$ cat src/rtl/usb_buffer_arbiter.sv
// Shares the single-port USB packet buffer between the core bus and the USB module.
// A two-state token decides the priority owner; the other side gets idle cycles plus a forced anti-starvation slot.
module usb_buffer_arbiter #(
  parameter int ADDR_WIDTH   = 8,
  parameter int STARVE_LIMIT = 15,
  parameter int CNT_WIDTH    = 4
) (
  input  logic                  clk48,
  input  logic                  reset,
  input  logic                  core_req,
  input  logic [ADDR_WIDTH-1:0] core_addr,
  input  logic [31:0]           core_wdata,
  input  logic [3:0]            core_wstrb,
  output logic                  core_grant,
  output logic                  core_rvalid,
  output logic [31:0]           core_rdata,
  input  logic                  usb_req,
  input  logic [ADDR_WIDTH-1:0] usb_addr,
  input  logic [31:0]           usb_wdata,
  input  logic                  usb_we,
  output logic                  usb_grant,
  output logic                  usb_rvalid,
  output logic [31:0]           usb_rdata,
  input  logic                  usb_packet_done,
  input  logic                  core_release,
  output logic                  core_owns,
  output logic                  protocol_error,
  output logic [ADDR_WIDTH-1:0] buf_addr,
  output logic [31:0]           buf_wdata,
  output logic [3:0]            buf_wstrb,
  input  logic [31:0]           buf_rdata
);

  typedef enum logic {USB_OWNS = 1'b0, CORE_OWNS = 1'b1} own_e;

  localparam logic [CNT_WIDTH-1:0] LIMIT = CNT_WIDTH'(STARVE_LIMIT);

  own_e                 r_state, w_state_nxt;
  logic                 r_err;
  logic                 w_err_evt;
  logic [CNT_WIDTH-1:0] r_cnt, w_cnt_nxt;
  logic                 r_core_pend, r_usb_pend;
  logic [31:0]          r_core_rdata, r_usb_rdata;
  logic                 w_owner_req, w_non_req, w_force;
  logic                 w_owner_gnt, w_non_gnt;

  // Ownership token: the pulse valid for the current state moves it, the other one is a violation.
  always_ff @(posedge clk48 or posedge reset) begin
    if (reset) r_state <= USB_OWNS;
    else       r_state <= w_state_nxt;
  end

  always_comb begin
    w_state_nxt = r_state;
    w_err_evt   = 1'b0;
    case (r_state)
      USB_OWNS: begin
        if (usb_packet_done) w_state_nxt = CORE_OWNS;
        if (core_release)    w_err_evt   = 1'b1;
      end
      CORE_OWNS: begin
        if (core_release)    w_state_nxt = USB_OWNS;
        if (usb_packet_done) w_err_evt   = 1'b1;
      end
      default: w_state_nxt = USB_OWNS;
    endcase
  end

  always_ff @(posedge clk48 or posedge reset) begin
    if (reset)          r_err <= 1'b0;
    else if (w_err_evt) r_err <= 1'b1;
  end

  assign core_owns      = (r_state == CORE_OWNS);
  assign protocol_error = r_err;

  // Arbitration is owner-relative; map back to core/usb at the end.
  always_comb begin
    w_owner_req = core_owns ? core_req : usb_req;
    w_non_req   = core_owns ? usb_req  : core_req;
    w_force     = w_owner_req && w_non_req && (r_cnt == LIMIT);
    w_owner_gnt = w_owner_req && !w_force;
    w_non_gnt   = w_non_req && (!w_owner_req || w_force);
    core_grant  = core_owns ? w_owner_gnt : w_non_gnt;
    usb_grant   = core_owns ? w_non_gnt   : w_owner_gnt;
  end

  always_comb begin
    w_cnt_nxt = '0;
    if (w_non_req && !w_non_gnt)
      w_cnt_nxt = (r_cnt == LIMIT) ? r_cnt : r_cnt + 1'b1;
  end

  always_ff @(posedge clk48 or posedge reset) begin
    if (reset) r_cnt <= '0;
    else       r_cnt <= w_cnt_nxt;
  end

  always_comb begin
    buf_addr  = '0;
    buf_wdata = '0;
    buf_wstrb = '0;
    if (core_grant) begin
      buf_addr  = core_addr;
      buf_wdata = core_wdata;
      buf_wstrb = core_wstrb;
    end else if (usb_grant) begin
      buf_addr  = usb_addr;
      buf_wdata = usb_wdata;
      buf_wstrb = {4{usb_we}};
    end
  end

  // RAM data is registered, so the read issued in cycle N is on buf_rdata during N+1.
  always_ff @(posedge clk48 or posedge reset) begin
    if (reset) begin
      r_core_pend  <= 1'b0;
      r_usb_pend   <= 1'b0;
      r_core_rdata <= '0;
      r_usb_rdata  <= '0;
    end else begin
      r_core_pend <= core_grant && (core_wstrb == 4'b0000);
      r_usb_pend  <= usb_grant && !usb_we;
      if (r_core_pend) r_core_rdata <= buf_rdata;
      if (r_usb_pend)  r_usb_rdata  <= buf_rdata;
    end
  end

  assign core_rvalid = r_core_pend;
  assign usb_rvalid  = r_usb_pend;
  assign core_rdata  = r_core_pend ? buf_rdata : r_core_rdata;
  assign usb_rdata   = r_usb_pend  ? buf_rdata : r_usb_rdata;

endmodule

$ cat config.mk
export PLATFORM = ihp-sg13g2
export DESIGN_NAME = usb_buffer_arbiter
export DESIGN_NICKNAME = d
export VERILOG_FILES = /design/src/rtl/usb_buffer_arbiter.sv
export SDC_FILE = /design/constraint.sdc
export NUM_CORES = 1
export LEC_CHECK = 0
export BUFFER_PORTS_ARGS = -buffer_cell sg13g2_buf_2
export CORE_UTILIZATION = 41
export DETAILED_ROUTE_END_ITERATION = 10
export PLACE_DENSITY = 0.79
export SLEW_MARGIN = 30
export SYNTH_ARGS = -nofsm -noshare
export SYNTH_HDL_FRONTEND = slang
export SYNTH_SLANG_ARGS = --single-unit
$ cat constraint.sdc
create_clock -name clk48 -period 1.8 [get_ports clk48]
set_input_delay 0.36 -clock clk48 [delete_from_list [all_inputs] [get_ports clk48]]
set_output_delay 0.36 -clock clk48 [all_outputs]
set_load 0.01 [all_outputs]
## After elaboration in Yosys (flattened, before gate mapping)

Index checks and enable logic that the tools add are counted.

| word-level totals | value |
|---|---|
| flip-flop bits (word level) | 72 |
| input bits | 123 |
| word-level logic and storage cells | 43 |

| cells by class | value |
|---|---|
| add/sub/neg operators | 1 |
| equal/unequal tests | 2 |
| multiplexer cells | 19 |
| bitwise logic cells | 1 |
| reduce and logical (&&, ||, !) cells | 13 |

Operators with widths:

| kind | count |
|---|---|
| 32-bit 2-to-1 mux | 4 |
| 4-bit 2-to-1 mux | 4 |
| 8-bit 2-to-1 mux | 2 |
| 1-bit logical AND | 7 |
| 1-bit 2-to-1 mux | 7 |
| 4-bit by 1-bit adder with 4-bit output, second input constant | 1 |
| 4-bit equality test, second input constant | 1 |
| 1-bit logical NOT | 4 |
| 4-bit logical NOT | 1 |
| 1-bit one-hot mux with 2 select lines | 2 |
| 2-bit != test, second input constant | 1 |
| 1-bit logical OR | 1 |
| 1-bit inverter | 1 |

## Depth between registers and ports, before layout

Gate-level depths: netlist of the first run.

| logic depth | value |
|---|---|
| depth after elaboration | 8 |
| gate-level depth with buffers | 6 |
| depth with buffers taken out | 4 |

## Worst setup path after synthesis of the first run

OpenSTA, ideal clock, no wires.

| timing | value |
|---|---|
| path kind | register -> output |
| from | register r_cnt[0] |
| to | output buf_addr[0] |
| arrival time | 0.941 ns |
| data required time | 1.440 ns |
| path slack | 0.499 ns |
| cell stages (with the launch flop) | 6 |
| buffers on the path | 1 |
| cells stage by stage | dfrbpq_1 > and4_1 > xor2_1 > a21oi_2 > buf_8 > a21o_1 |

| on the way | value |
|---|---|
| cells in the longest elaborated chain, start to end | 7 |
| elaborated cells between the ends (all ways) | 10 |
| those cells by class | eq/ne (1); mux (4); reduce/logical (5) |

Ends and longest elaborated chain:

| element | line | text |
|---|---|---|
| start: declaration | 41 | `logic [CNT_WIDTH-1:0] r_cnt, w_cnt_nxt;` |
| start signal: assignment | 96 | `else r_cnt <= w_cnt_nxt;` |
| 4-bit equality test (*) | 81 | `w_force = w_owner_req && w_non_req && (r_cnt == LIMIT);` |
| 1-bit logical AND (*) | 81 |  |
| 1-bit logical NOT or 1-bit logical OR (tied branches) | 82, 83 |  |
| 1-bit logical AND (on tied branches) | 82, 83 |  |
| 1-bit 2-to-1 mux (*) | 85 | `usb_grant = core_owns ? w_non_gnt : w_owner_gnt;` |
| net usb_grant | 21 | `output logic usb_grant,` |
| 8-bit 2-to-1 mux (*) | 107 | `end else if (usb_grant) begin` |
| 8-bit 2-to-1 mux (*) | 103 | `if (core_grant) begin` |
| end: declaration | 28 | `output logic [ADDR_WIDTH-1:0] buf_addr,` |

The timed path passes the listed nets; every way through them passes the cells marked *.

## Final worst setup path of the first run

| timing | value |
|---|---|
| from | register r_cnt[2] |
| to | output buf_wdata[3] |

| on the way | value |
|---|---|
| cells in the longest elaborated chain, start to end | 7 |
| elaborated cells between the ends (all ways) | 10 |
| those cells by class | eq/ne (1); mux (4); reduce/logical (5) |

Ends and longest elaborated chain:

| element | line | text |
|---|---|---|
| 4-bit equality test (*) | 81 |  |
| 1-bit logical AND (*) | 81 |  |
| 1-bit logical NOT or 1-bit logical OR (tied branches) | 82, 83 |  |
| 1-bit logical AND (on tied branches) | 82, 83 |  |
| 1-bit 2-to-1 mux | 85 |  |
| 32-bit 2-to-1 mux | 107 |  |
| 32-bit 2-to-1 mux (*) | 103 |  |
| end: declaration | 29 | `output logic [31:0] buf_wdata,` |

Every way passes the cells marked *; elsewhere a longest branch is shown, timed or not.

==> impl_metrics.json, run 1 <==
{
  "status": "complete, but fails checks",
  "violations": "fanout limit",
  "ys_seq_area_frac": 0.555,
  "p_switching_mw": 0.931,
  "seqPwrFrac": 0.556,
  "skew_ps": 3.96,
  "nWellTaps": 0,
  "avgViaCountPerCell": 5.36,
  "diodes": 0,
  "io_pins": 237,
  "crit_arrival_ps": 1380,
  "intPower_mw": 3.74,
  "cts_max_path_buffers": 2,
  "htreeDepth": 4,
  "maxSlewHeadroom": 0.897,
  "syn_nets": 434,
  "crit_fanout": 6,
  "synthesis.area_um2": 6360,
  "crit_path_end_kind": "output port",
  "grt_max_degree": 17,
  "layout_commonest_cell": "buf_2",
  "rsz0062_at_grt": "yes",
  "drt_pass1_iterations": 4,
  "wl_per_cell_um": 29.1,
  "synthCells": 311,
  "initial_utilization": 0.425,
  "clkTransAtPathRegs_ps": 30,
  "track_usage": 0.0912,
  "clk_latency_ps": 330,
  "power_frac_comb": 0.207,
  "tritoncts": "built",
  "synthToLayoutAreaGrowth_pct": 47.8,
  "p_leak_nw": 430,
  "die_area_um2": 25500,
  "ant_nets": 0,
  "antenna_found_initial": 0,
  "globalplace.congestion": 0.643,
  "dpl.hpwl_um": 14600,
  "slew_viol_final": 0,
  "preCtsSetupSlack_ps": 198,
  "cts_root_buf": "buf_4",
  "reg2reg_from": "r_cnt[2]$_DFF_PP0_",
  "drt_iter0_markers": 144,
  "clockPowerShare": 0.236,
  "synthDistinctLibCells": 22,
  "dieHeight_um": 160,
  "placementRows": 32,
  "timing.fmax_mhz": 576,
  "max_slew.worst_pin.slew_ps": 258,
  "crit_path_start_kind": "flip-flop",
  "p_sw_frac": 0.199,
  "p_total_mw": 4.67,
  "grt_pass1_wl_um": 26100,
  "grt_pass1_vias": 3561,
  "peakVddDrop_mv": 6.50,
  "ys_ff_latch": 72,
  "drv_fanout": 1,
  "layout_common_cells": "buf_2, dfrbpq_1, mux2_1",
  "vias": 3272,
  "drc": 0,
  "avgSynthCellArea_um2": 20.4,
  "min_from": "usb_we",
  "hold_viol": 0,
  "finalCritPeriodShare": 0.964,
  "final_util": 0.628,
  "crit_type": "reg -> out",
  "numPortBuffers": 236,
  "holdWs_ps": 152,
  "p_per_area_nw_per_um2": 497,
  "gr-total-overflow": 0,
  "period_needed_ps": 1740,
  "final.setup.worst_slack_ps": 64.8,
  "final_nets": 728,
  "die_w_um": 160,
  "cp.required_ps": 1440,
  "cp-startpoint": "r_cnt[2]$_DFF_PP0_",
  "drive_gt1_frac": 0.480,
  "synth_warnings": 1,
  "coreArea_um2": 15000,
  "finalSetupViolations": 0,
  "final_cell_count_no_fill": 611,
  "numCtsBuffers": 17,
  "drv_cap": 0,
  "dp.cells": 570,
  "routed_wl_um": 17800,
  "clock_sinks": 72,
  "min_path_type": "in -> reg"
}
[critical path, stage by stage, from the launching register on]
cell	delay, ps
dfrbpq_2	190
and4_1	190
xor2_1	160
a21oi_2	110
buf_2	110
buf_8	80
a21o_1	120
buf_2	80
[synth_stat cells, drive strengths merged]
| master | instances | area [µm²] |
|---|---|---|
| a21oi | 2 | 23.6 |
| o21ai | 1 | 9.07 |
| nor4 | 1 | 10.9 |
| xnor2 | 1 | 14.5 |
| nand2 | 44 | 319 |
| a21o | 44 | 559 |
| buf | 22 | 236 |
| mux2 | 66 | 1200 |
| dfrbpq | 72 | 3530 |
| or2 | 1 | 9.07 |
| nor2b | 3 | 30.8 |
| nor2 | 44 | 319 |
| and4 | 1 | 14.5 |
| nand3 | 1 | 9.07 |
| xor2 | 3 | 43.5 |
| and2 | 2 | 18.1 |
| inv | 3 | 16.3 |
[per-stage QoR]
stage / cell area, µm² / setup TNS [ps]
finish: 9400 / 0
global route: 9400 / -824
CTS: 9120 / 0
detailed placement: 8630 / 0
global placement: 8630 / 0
floorplan: 6360 / 0
[logic make-up (layout without fill, tap and decap cells)]
kind of cell | count (synthesis) | count (layout) | synth area share
DFF | 72 | 72 | 0.555
AOI/OAI and AO/OA | 47 | 47 | 0.0930
buffers and inverters | 25 | 325 | 0.0397
muxes | 66 | 66 | 0.189
and+or+nand+nor | 97 | 97 | 0.115
xor gates and xnor gates | 4 | 4 | 0.00913
[cell type report]
| class | instances | area, µm² |
|---|---|---|
| clock inverter | 8 | 43.5 |
| inverter | 3 | 18.1 |
| fill | 730 | 5580 |
| sequential | 72 | 3530 |
| clock buffer | 17 | 392 |
| multi-input combinational | 214 | 2630 |
| timing repair buffer | 297 | 2790 |
[flip-flops by register name, indices dropped and copies added, names as in the netlist]
register        count
usb_rvalid          1
core_rvalid         1
r_cnt               4
r_usb_rdata        32
r_core_rdata       32
protocol_error      1
core_owns           1
[path summary, 6_finish.rpt]
check                                             endpoint  slack (ps)  depth (start not counted)
worst max register to register       core_rvalid$_DFF_PP0_         640                          7
min in group asynchronous       r_core_rdata[11]$_DFF_PP0_         410                          3
worst min register to register  protocol_error$_DFFE_PP0P_         310                          1
worst max-delay path                          buf_wdata[3]          60                          7
worst min-delay path                  usb_rvalid$_DFF_PP0_         150                          2
max in group asynchronous       r_core_rdata[27]$_DFF_PP0_        1000                          4
[what timing repair did]
action	in CTS	in global routing
pin swaps	2	19
setup buffers	6	10
endpoints found under the setup margin	39	44
hold buffers	0	0
gates resized for setup	6	36
[power groups by stage]
| stage | Sequential (mW) | Clock (mW) | Combinational, mW |
|---|---|---|---|
| 2_1_floorplan | 2.60 | 0 | 0.443 |
| 3_3_place_gp | 2.61 | 0 | 0.904 |
| 3_5_place_dp | 2.62 | 0 | 0.922 |
| 4_1_cts | 2.60 | 1.13 | 0.936 |
| 5_1_grt | 2.62 | 1.19 | 1.05 |
| 6_report | 2.60 | 1.11 | 0.969 |
[metal layers]
metal / part of all wire / wire length, µm / global-route usage
Metal5: 0 / 0 / 0
Metal2: 0.49 / 8750 / 0.209
Metal3: 0.49 / 8740 / 0.161
Metal4: 0.017 / 304 / 0
(Power assumes the default switching activity.)
==> run 2, diff against run 1 <==
- CTS_BUF_LIST: not set -> sg13g2_buf_16
==> run 2 against run 1 <==
  * The run still ends with fanout limit unresolved
  * Utilization rose by 0.80 points
  * Global-route usage is 0.092 points higher
  * Combinational power fell by 3.7%
  * Clock power rose by 72%
  * Worst setup slack better by 22 ps
  * Register-to-register slack better by 20 ps
  * Die area is the same
  * Cell count decreased by 1.1%
  * Critical path depth did not move
  * Non-clock buffer count is 7 lower
  * Maximum frequency is 1.3% higher
  * Total power up 17%
  * Critical path type unchanged
  * Largest cell class unchanged
==> impl_metrics.json, run 2 (synthesized netlist as in run 1, its figures left out) <==
{
  "fin_area_um2": 9520,
  "avgViaCountPerCell": 5.35,
  "cp-startpoint": "r_cnt[2]$_DFF_PP0_",
  "globalplace.congestion": 0.643,
  "synthToLayoutAreaGrowth_pct": 49.7,
  "min_path_type": "in -> reg",
  "fillers": 699,
  "drv_fanout": 1,
  "wl_metal4_um": 138,
  "htreeDepth": 4,
  "dr_wl_metal3_um": 8710,
  "fin_setup_tns_ps": 0,
  "layout_commonest_cell": "buf_2",
  "drive_gt1_frac": 0.442,
  "placed_cell_area_um2": 8630,
  "holdWs_ps": 275,
  "p_sw_frac": 0.190,
  "slew_viol_final": 0,
  "maxSlewHeadroom": 0.901,
  "crit_path_frequent_cell": "buf_1",
  "status": "complete, but fails checks",
  "cts_root_buf": "buf_16",
  "diodes": 0,
  "p_total_mw": 5.45,
  "gr-total-overflow": 0,
  "wl_per_cell_um": 29.3,
  "crit_chain": "and4_1 -> mux2_2 -> buf_1 -> buf_1 -> nor2b_2 -> a21o_1 -> buf_2",
  "routed_wl_um": 17700,
  "clkTransAtPathRegs_ps": 20,
  "final.setup.worst_slack_ps": 87.2,
  "crit_path_end_kind": "output port",
  "track_usage": 0.0922,
  "p_switching_mw": 1.04,
  "layout_common_cells": "buf_2, dfrbpq_1, mux2_1",
  "crit_slowest_cell": "mux2_2",
  "min_from": "usb_we",
  "intPower_mw": 4.41,
  "power_frac_comb": 0.171,
  "violations": "fanout limit",
  "clock_sinks": 72,
  "wl_metal2_um": 8830,
  "nWellTaps": 0,
  "hold_viol": 0,
  "peakVddDrop_mv": 7.78,
  "finalCritPeriodShare": 0.952,
  "seqPwrFrac": 0.479,
  "cp.buffers_inverters": 3,
  "drv_cap": 0,
  "finalSetupViolations": 0,
  "crit_type": "reg -> out",
  "die_area_um2": 25500,
  "cp.required_ps": 1440,
  "tritoncts": "built",
  "grt_max_degree": 17,
  "drt_iter0_markers": 125,
  "max_slew.worst_pin.slew_ps": 247,
  "ant_nets": 0,
  "skew_ps": 6.35,
  "grt_pass1_vias": 3537,
  "clockPowerShare": 0.350,
  "dpl.hpwl_um": 14600,
  "period_needed_ps": 1710,
  "dieHeight_um": 160,
  "preCtsSetupSlack_ps": 198,
  "drt_pass1_iterations": 4,
  "path_delay_family": "simple AND/OR/NAND/NOR gates",
  "initial_utilization": 0.425,
  "p_leak_nw": 431,
  "numPortBuffers": 236,
  "postCtsHoldBufs": 0,
  "clk_latency_ps": 210,
  "placementRows": 32,
  "reg_top3": "r_core_rdata x32, r_usb_rdata x32, r_cnt x4",
  "antenna_found_initial": 0,
  "crit_path_start_kind": "flip-flop",
  "die_w_um": 160,
  "numCtsBuffers": 17,
  "vias": 3234,
  "crit_fanout": 6,
  "grt_pass1_wl_um": 26200,
  "p_per_area_nw_per_um2": 572,
  "cts_max_path_buffers": 2,
  "io_pins": 237,
  "crit_arrival_ps": 1350,
  "final_nets": 721,
  "reg2reg_from": "r_cnt[2]$_DFF_PP0_",
  "timing.fmax_mhz": 584,
  "slowest_delay_ps": 210,
  "coreArea_um2": 15000,
  "drc": 0
}
## run 2: worst paths after layout
kind                       slack [ps]  cells after the start                         end
setup reg to reg                  660                      6       core_rvalid$_DFF_PP0_
hold reg to reg                   280                      1          r_cnt[0]$_DFF_PP0_
min in group asynchronous         540                      3  r_core_rdata[11]$_DFF_PP0_
hold / removal                    280                      2        usb_rvalid$_DFF_PP0_
max in group asynchronous         890                      4  r_core_rdata[27]$_DFF_PP0_
setup / recovery                   90                      7                buf_wstrb[2]
## run 2: power groups by stage
stage          Clock (mW)  Sequential [mW]  Combinational (mW)
2_1_floorplan           0             2.60               0.443
6_report             1.91             2.61               0.933
3_5_place_dp            0             2.62               0.922
4_1_cts              1.93             2.61               0.935
3_3_place_gp            0             2.61               0.904
5_1_grt              1.99             2.63                1.01
## run 2: final cells by class
type	count	area, µm²	share of cell area
Multi-Input combinational cell	214	2580	0.271
Clock inverter	8	43.5	0.00457
Sequential cell	72	3530	0.371
Timing Repair Buffer	290	2580	0.271
Inverter	3	18.1	0.00191
Clock buffer	17	771	0.0810
## run 2: metal layers
| layer | vias up | track usage | part of all wire |
|---|---|---|---|
| Metal3 | 41 | 0.160 | 0.49 |
| Metal1 | 1695 | - | - |
| Metal4 | 0 | 0 | 0.0078 |
| Metal5 | - | 0 | 0 |
| Metal2 | 1498 | 0.215 | 0.50 |
## run 2: what timing repair did
action,CTS,global route
setup endpoints to repair,0,24
setup buffers,0,9
gates resized for setup,0,3
## run 2: per-stage QoR
| stage | utilization | std cells |
|---|---|---|
| 2_1_floorplan | - | 311 |
| 5_1_grt | 0.636 | 604 |
| 4_1_cts | 0.631 | 595 |
| 6_report | 0.636 | 604 |
| 3_5_place_dp | 0.576 | 570 |
| 3_3_place_gp | 0.576 | 570 |
==> run 3, diff against run 2 <==
- CORE_UTILIZATION: 41 -> 45
- PLACE_DENSITY: 0.79 -> 0.82
- clock period: 1.8 -> 1.7 ns (I/O delays scaled with it)
==> run 3 against run 2 <==
  * The flow still finishes with violations (fanout limit)
  * Worst setup slack worse by 22 ps
  * Non-clock buffer count down 4
  * Register-to-register slack lost 50 ps
  * Wire length increased by 3.3%
  * Via count about the same
  * Utilization increased by 5.2 points
  * Final area increased by 0.30%
  * Largest power group unchanged
==> impl_metrics.json, run 3 (synthesized netlist as in run 1, its figures left out) <==
{
  "p_per_area_nw_per_um2": 607,
  "die_w_um": 154,
  "drive_gt1_frac": 0.458,
  "clock_sinks": 72,
  "timing.fmax_mhz": 612,
  "worstHoldEndpoint": "usb_rvalid$_DFF_PP0_",
  "r2r_cells": 5,
  "crit_path_end_kind": "output port",
  "min_from": "usb_we",
  "p_leak_nw": 365,
  "max_slew.worst_pin.slew_ps": 256,
  "peakVddDrop_mv": 13.4,
  "min_path_type": "in -> reg",
  "routed_wl_um": 18300,
  "die_area_um2": 23700,
  "crit_fanout": 6,
  "gr-total-overflow": 0,
  "skew_ps": 5.27,
  "slowest_delay_ps": 230,
  "reg_top3": "r_core_rdata x32, r_usb_rdata x32, r_cnt x4",
  "grt_max_degree": 17,
  "drt_iter0_markers": 169,
  "placed_cell_area_um2": 8620,
  "crit_type": "reg -> out",
  "htreeDepth": 4,
  "drv_fanout": 1,
  "avgViaCountPerCell": 5.39,
  "drv_cap": 0,
  "globalplace.congestion": 0.655,
  "clk_latency_ps": 210,
  "numPortBuffers": 236,
  "cp.required_ps": 1360,
  "final_cell_count_no_fill": 600,
  "maxSlewHeadroom": 0.898,
  "reg2reg_from": "r_cnt[1]$_DFF_PP0_",
  "period_needed_ps": 1630,
  "regArea_um2": 3530,
  "placementRows": 31,
  "finalSetupViolations": 0,
  "violations": "fanout limit",
  "clkTransAtPathRegs_ps": 20,
  "cts_max_path_buffers": 2,
  "coreArea_um2": 13900,
  "grt_use_metal3": 0.180,
  "cp.buffers_inverters": 2,
  "hold_viol": 0,
  "crit_path_start_kind": "flip-flop",
  "fin_area_um2": 9550,
  "crit_slowest_cell": "mux2_2",
  "fillers": 603,
  "dieHeight_um": 154,
  "layout_common_cells": "buf_2, dfrbpq_1, mux2_1",
  "r2r-end": "core_rvalid$_DFF_PP0_",
  "hold_depth": 2,
  "io_pins": 237,
  "track_usage": 0.103,
  "vias": 3231,
  "ant_nets": 0,
  "grt-busiest-layer": "Metal2",
  "drc": 0,
  "multiInputGateArea_um2": 2580,
  "wl_per_cell_um": 30.4,
  "tritoncts": "built",
  "antenna_found_initial": 0,
  "crit_chain": "and4_1 -> mux2_2 -> buf_1 -> nor2b_2 -> a21o_1 -> buf_2",
  "synthToLayoutAreaGrowth_pct": 50.2,
  "crit_arrival_ps": 1290,
  "status": "complete, but fails checks",
  "reg2reg_slack_ps": 610,
  "final_nets": 717,
  "grt_pass1_wl_um": 26700,
  "slew_viol_final": 0,
  "numCtsBuffers": 17,
  "dpl.hpwl_um": 14500,
  "initial_utilization": 0.458,
  "gr-usage-metal4": 0.000966,
  "finalCritPeriodShare": 0.962,
  "cts_root_buf": "buf_16",
  "diodes": 0,
  "metal2_usage": 0.237,
  "grt_pass1_vias": 3510,
  "final_util": 0.687,
  "dp.cells": 570,
  "path_delay_family": "simple AND/OR/NAND/NOR gates",
  "drt_pass1_iterations": 4,
  "nWellTaps": 0,
  "layout_commonest_cell": "buf_2"
}
[run 3: worst max-delay path by stage]
stage	from	end	slack (ps)	cells after the start
after detailed placement	usb_req	buf_addr[4]	180	8
after floorplan	r_cnt[0]$_DFF_PP0_	buf_addr[0]	420	5
after global routing	r_cnt[3]$_DFF_PP0_	buf_wstrb[3]	-10	6
after CTS	r_cnt[1]$_DFF_PP0_	buf_wdata[0]	4	7
final	r_cnt[1]$_DFF_PP0_	buf_wstrb[3]	70	6
after global placement	usb_req	buf_wdata[21]	210	8
[run 3: worst register-to-register path, stage delays in order (launching register included)]
cell and delay [ps]:
dfrbpq_1 210, and4_1 190, mux2_2 230, buf_1 100
nor2b_2 130, and2_1 110
[run 3: area by class of cell]
class | count | share of cell area
clock buffers | 17 | 0.0808
clock inverters | 8 | 0.00456
inverters | 3 | 0.00190
multi-input cells | 214 | 0.271
flip-flops and latches | 72 | 0.370
repair buffers | 286 | 0.272
[run 3: what timing repair did]
action,4_1_cts,5_1_grt
hold buffers,0,0
pin swaps,1,2
resized for setup,4,13
endpoints found under the setup margin,22,39
setup buffers,1,4
[run 3: power breakdown]
part / switching, mW / internal (mW)
Combinational: 0.479 / 0.525
Sequential: 0.0666 / 2.70
Clock: 0.577 / 1.45
Total: 1.12 / 4.68
[run 3: stage by stage]
step | setup TNS [ps] | hold WS [ps] | setup slack (ps) | total power [mW]
finish | 0 | 253 | 65.2 | 5.80
global route | -38.7 | 239 | -13.1 | 5.98
CTS | 0 | 239 | 3.70 | 5.81
detailed placement | 0 | 304 | 176 | 3.75
global placement | 0 | 297 | 213 | 3.71
floorplan | 0 | 278 | 419 | 3.22
[run 3: metal layers]
metal | vias up | share of wire | wire length (µm)
Metal5 | - | 0 | 0
Metal4 | 0 | 0.021 | 388
Metal3 | 70 | 0.50 | 9170
Metal2 | 1486 | 0.48 | 8710
Metal1 | 1675 | - | -
